`src/rtl/direct_ramp_bank.sv`:
```
// Bank of CH_NUM DDS control words with shadow/active registers, a global commit
// and optional per-channel linear ramping toward the committed target.
module direct_ramp_bank #(
  parameter int CH_NUM     = 3,
  parameter int WORD_WIDTH = 32,
  parameter int TICK_DIV   = 120,
  parameter int ADDR_W     = (CH_NUM > 1) ? $clog2(CH_NUM) : 1
) (
  input  logic                         clk,
  input  logic                         rstn,
  input  logic                         param_wen,
  input  logic                         step_wen,
  input  logic [ADDR_W-1:0]            param_addr,
  input  logic [WORD_WIDTH-1:0]        param_word,
  input  logic [CH_NUM-1:0]            mode,
  input  logic [CH_NUM-1:0]            direct_en,
  input  logic                         commit,
  output logic [CH_NUM*WORD_WIDTH-1:0] direct_output,
  output logic [CH_NUM-1:0]            busy,
  output logic                         commit_ack
);

  localparam int CNT_W = (TICK_DIV > 1) ? $clog2(TICK_DIV) : 1;

  logic [WORD_WIDTH-1:0] shadow_q [CH_NUM];
  logic [WORD_WIDTH-1:0] step_q   [CH_NUM];
  logic [WORD_WIDTH-1:0] target_q [CH_NUM];
  logic [WORD_WIDTH-1:0] out_q    [CH_NUM];
  logic [CH_NUM-1:0]     mode_q;
  logic [CH_NUM-1:0]     busy_q;
  logic [CNT_W-1:0]      tick_cnt;
  logic                  tick;

  assign tick = (tick_cnt == CNT_W'(TICK_DIV - 1));

  always_ff @(posedge clk or negedge rstn) begin
    if (!rstn) tick_cnt <= '0;
    else       tick_cnt <= tick ? '0 : tick_cnt + 1'b1;
  end

  // Handshake: commit is a one-cycle strobe with no backpressure; commit_ack
  // is high for exactly the cycle after every cycle in which commit was high.
  always_ff @(posedge clk or negedge rstn) begin
    if (!rstn) commit_ack <= 1'b0;
    else       commit_ack <= commit;
  end

  // Registers are read before being written, so a commit sees the old shadow
  // and a ramp tick uses the old step when a write lands on the same edge.
  always_ff @(posedge clk or negedge rstn) begin
    if (!rstn) begin
      for (int k = 0; k < CH_NUM; k++) begin
        shadow_q[k] <= '0;
        step_q[k]   <= '0;
        target_q[k] <= '0;
        out_q[k]    <= '0;
      end
      mode_q <= '0;
      busy_q <= '0;
    end else begin
      for (int k = 0; k < CH_NUM; k++) begin
        if (commit && direct_en[k]) begin
          target_q[k] <= shadow_q[k];
          mode_q[k]   <= mode[k];
          if (!mode[k] || step_q[k] == '0) begin
            out_q[k]  <= shadow_q[k];
            busy_q[k] <= 1'b0;
          end else begin
            busy_q[k] <= 1'b1;
          end
        end else if (busy_q[k] && mode_q[k] && tick) begin
          if (out_q[k] < target_q[k] && (target_q[k] - out_q[k]) > step_q[k]) begin
            out_q[k] <= out_q[k] + step_q[k];
          end else if (out_q[k] > target_q[k] && (out_q[k] - target_q[k]) > step_q[k]) begin
            out_q[k] <= out_q[k] - step_q[k];
          end else begin
            out_q[k]  <= target_q[k];
            busy_q[k] <= 1'b0;
          end
        end
        // Addresses at or above CH_NUM match no channel and are dropped.
        if (param_wen && param_addr == ADDR_W'(k)) shadow_q[k] <= param_word;
        if (step_wen && param_addr == ADDR_W'(k))  step_q[k]   <= param_word;
      end
    end
  end

  for (genvar g = 0; g < CH_NUM; g++) begin : g_out
    assign direct_output[g*WORD_WIDTH +: WORD_WIDTH] = out_q[g];
  end

  assign busy = busy_q;

endmodule

```
`config.mk`:
```
export PLATFORM = asap7
export DESIGN_NAME = direct_ramp_bank
export DESIGN_NICKNAME = d
export VERILOG_FILES = /design/src/rtl/direct_ramp_bank.sv
export SDC_FILE = /design/constraint.sdc
export NUM_CORES = 2
export LEC_CHECK = 0
export CAP_MARGIN = 25
export CORE_UTILIZATION = 31
export CORNER = TC
export CTS_CLUSTER_DIAMETER = 15
export DETAILED_ROUTE_END_ITERATION = 6
export DONT_BUFFER_PORTS = 1
export GPL_TIMING_DRIVEN = 0
export PLACE_DENSITY = 0.58
export SYNTH_ARGS = -nofsm -noshare
export SYNTH_HDL_FRONTEND = slang
export SYNTH_SLANG_ARGS = --single-unit
```
`constraint.sdc`:
```
# times in ps, capacitances in fF
create_clock -name clk -period 862 [get_ports clk]
set_input_delay 172.4 -clock clk [delete_from_list [all_inputs] [get_ports clk]]
set_output_delay 172.4 -clock clk [all_outputs]
set_load 1 [all_outputs]
```
==> metrics.md <==
| Metric | Value |
|---|---|
| Run status | `finished, final reports clean` |
| Clock slew at reported path FFs | `17 ps` |
| WP buf/inv | `5` |
| Die height | `50.1 um` |
| Post-place setup slack | `-14.3 ps` |
| CP top delay family | `compound AO/OA/AOI/OAI gates` |
| Hold Buf Count CTS | `0` |
| Row count | `177` |
| Clock network fraction of design power | `10.3%` |
| Final Non-Filler Cells | `6,605` |
| Crit-path max FO | `10` |
| Synth top area share | `21.0%` |
| Commonest non-fill, non-tap cell in the layout | `AO21x1` |
| Maximum vdd drop | `2440 uV` |
| Setup ws final | `21.8 ps` |
| Share of layout cells above drive strength 1 | `39.4%` |
| CTS sink count | `398` |
| Combinational power share | `76.2%` |
| Req. time, crit path | `922 ps` |
| YS warnings | `1` |
| R2R cell count | `20` |
| CP Capture Type | `flop` |
| Routed WL | `24,000 um` |
| Vias in the first global route | `50,500` |
| # DRC | `0` |
| Final Skew | `9.39 ps` |
| Hold Path End | `tick_cnt[0]` |
| Crit start category | `flop` |
| Fin nets | `6,207` |
| Hold crit path type | `flop to flop` |
| DRT iter0 DRCs | `1,452` |
| Pwr Total | `5.17 mW` |
| Crit-path max cell delay | `60 ps` |
| Worst-Skew Late Latency | `86 ps` |
| Crit-path cells | `BUFx3 -> INVx1 -> NAND2x1 -> FAx1 -> INVx1 -> AND3x1 -> AO221x1 -> AO31x2 -> AO221x1 -> AO221x1 -> XNOR2x2 -> XNOR2x2 -> AND4x1 -> AND4x1 -> AO221x1 -> AND3x1 -> BUFx2 -> BUFx2 -> AOI211x1 -> OAI21x1` |
| Fillers | `10,900` |
| Fin. max-slew vios | `0` |
| MaxCap Viol Count | `0` |
| DR vias/cell | `9.11` |
| Final hold slack | `60.3 ps` |
| Worst Max-Slew Pin Slew | `312 ps` |
| Hold Path Depth | `0` |
| Gr ovfl total | `0` |
| Placed Cells | `6,553` |
| Full die area | `2510 um2` |
| Crit path kind | `flop to flop` |
| Synth Instances | `5,711` |
| Area of the core | `2300 um2` |
| Most frequent cells in the layout | `523 x AO21x1, 484 x XNOR2x2, 417 x NAND2x1, 417 x AND2x2` |
| Vias | `60,200` |
| Psw | `2.36 mW` |
| Synth Cell Area | `718 um2` |
| Part of the cycle the worst path needs | `97.5%` |
| Switching part of the total power | `45.7%` |
| Antenna Diode Count | `0` |
| Top FF cell, synth | `DFFASRHQNx1` |
| Mean Syn Cell Area | `0.126 um2` |
| H-tree levels | `1` |
| CTS tree | `built` |
| Crit path DAT | `900 ps` |
| Seq/Total Area, Yosys | `21.0%` |
| Reg power frac | `13.5%` |
| Area delta synth->final | `6.41%` |
| Final setup violation count | `0` |
| Cell variety after synth | `47` |
| Post-route cell area | `764 um2` |
| First-pass GRT wire length | `33,400 um` |
| RSZ-0062 raised after global routing | `false` |
| Largest net degree at the start of global routing | `144` |
| Number of buffers added on ports | `0` |
| Internal | `2.81 mW` |
| Hold_sp | `tick_cnt[0]` |
| Period minus WS final | `840 ps` |
| Synth top area cells | `DFFASRHQNx1 21%, XNOR2x2 11%, AO21x1 6.4%` |
| Starting Density | `31.3%` |
| Lkg Pwr | `539 nW` |
| RR Endpoint | `direct_output[70]` |
| CTS max path bufs | `3` |
| Setup TNS Final | `0 ps` |
| Synth area leader | `DFFASRHQNx1` |
| Crit-path most repeated cell | `AO221x1` |
| R2r setup slk | `22 ps` |
| I/O pin cnt | `145` |
| Total Routing Usage GR | `10.9%` |
| Clk root buf | `BUFx16f` |
| Dpl cell area | `749 um2` |
| Critical R2R Launch | `direct_output[64]` |
| #FFs+latches synth | `398` |
| WL per Instance | `3.64 um` |
| Post-synth ARST share | `100%` |
| GPL Wtd Cong | `0.643` |
| CTS Buf Count | `24` |
| CP max-delay cell | `AND3x1` |
| Die Span X | `50.1 um` |
| Post-detailed-route count of antenna-violating nets | `0` |
| Final hold violations | `0` |
| Fmax | `1190 MHz` |
| Hpwl dp | `19,800 um` |
| PwrDens | `6770 nW/um2` |
| Final Util | `33.3%` |
| Drt pass-1 iters | `6` |
| Rel. slew slack | `2.53%` |
[cells in the mapped netlist, drive strengths merged, types with 21 or more instances]
master and count:
MAJ 213, OA211 160, AND5 31, NOR2 288
XOR2 164, AO21 524, OR4 50, AOI21 123
AO22 149, AND4 99, XNOR2 487, NAND2 417
AND3 198, AOI211 61, AND2 417, NOR3 22
INV 321, OR2 178, AO211 23, NAND3 21
OR3 169, AO221 87, BUF 365, AOI221 43
AO32 118, OA31 21, OAI21 167, DFFASRHQN 398
OA21 283
[timing repair]
| item | 4_1_cts | 5_1_grt |
|---|---|---|
| setup buffers | 3 | 4 |
| endpoints found under the setup margin | 16 | 34 |
| cloned | 0 | 0 |
| pin swaps | 1 | 1 |
| resized for setup | 0 | 1 |
[routing by layer]
layer  GRT usage, %  up-vias  routed length [um]  part of all wire (%)
M1                -    20800                   -                     -
M2             25.9    34700                8960                    37
M3             21.8     4315               11300                    47
M4             4.15      316                3230                    13
M5             1.36        8                 524                   2.2
M6                0        0                   2                0.0083
M7                0        -                   0                     0
[power groups by stage]
stage / registers (mW) / logic (mW) / clock network (mW)
floorplan: 0.679 / 3.37 / 0
global placement: 0.708 / 3.85 / 0
detailed placement: 0.707 / 3.88 / 0
CTS: 0.697 / 3.89 / 0.534
global route: 0.703 / 4.07 / 0.550
finish: 0.698 / 3.94 / 0.531
[worst max-delay path by stage]
stage	start	end	slack [ps]	cells after the start
finish	direct_output[64]	direct_output[70]	22	20
global route	direct_output[65]	direct_output[95]	0.9	17
CTS	direct_output[65]	direct_output[95]	15	17
detailed placement	direct_output[0]	direct_output[18]	-14	20
global placement	direct_output[0]	direct_output[18]	-13	20
floorplan	direct_output[0]	direct_output[16]	136	20
[layout make-up]
type / instances / area (um2) / share of cell area (%)
multi-input combinational: 4626 / 526 / 68.8
tap: 443 / 12.9 / 1.69
timing repair buffer: 11 / 2.42 / 0.317
inverter: 321 / 14.2 / 1.86
buffer: 365 / 27.2 / 3.56
clock inverter: 14 / 1.92 / 0.252
clock buffer: 29 / 11.3 / 1.48
sequential: 398 / 151 / 19.8
tie: 398 / 17.4 / 2.28
[flip-flops by register name, summed over array words and instances, names as in the netlist]
signal / count
tick_cnt: 7
commit_ack: 1
shadow_q: 96
busy: 3
direct_output: 96
step_q: 96
mode_q: 3
target_q: 96
[cells by family after synthesis]
| kind of cell | after synthesis | share of synthesized area (%) |
|---|---|---|
| compound gates | 1837 | 30.1 |
| xor+xnor | 651 | 14.5 |
| fa+ha+maj | 230 | 4.38 |
| buf+inv | 686 | 5.76 |
| flops | 398 | 21.0 |
| other cells | 1 | 0.00609 |
| simple gates | 1908 | 24.2 |
[worst register-to-register path, stage delays in order, from the launching register on]
cell and delay [ps]:
DFFASRHQNx1 56, BUFx3 29, INVx1 39, NAND2x1 32
FAx1 31, INVx1 18, AND3x1 35, AO221x1 33
AO31x2 35, AO221x1 42, AO221x1 57, XNOR2x2 48
XNOR2x2 30, AND4x1 34, AND4x1 38, AO221x1 31
AND3x1 60, BUFx2 62, BUFx2 54, AOI211x1 31
OAI21x1 22
Note: power is estimated with default switching activity, not from simulation.
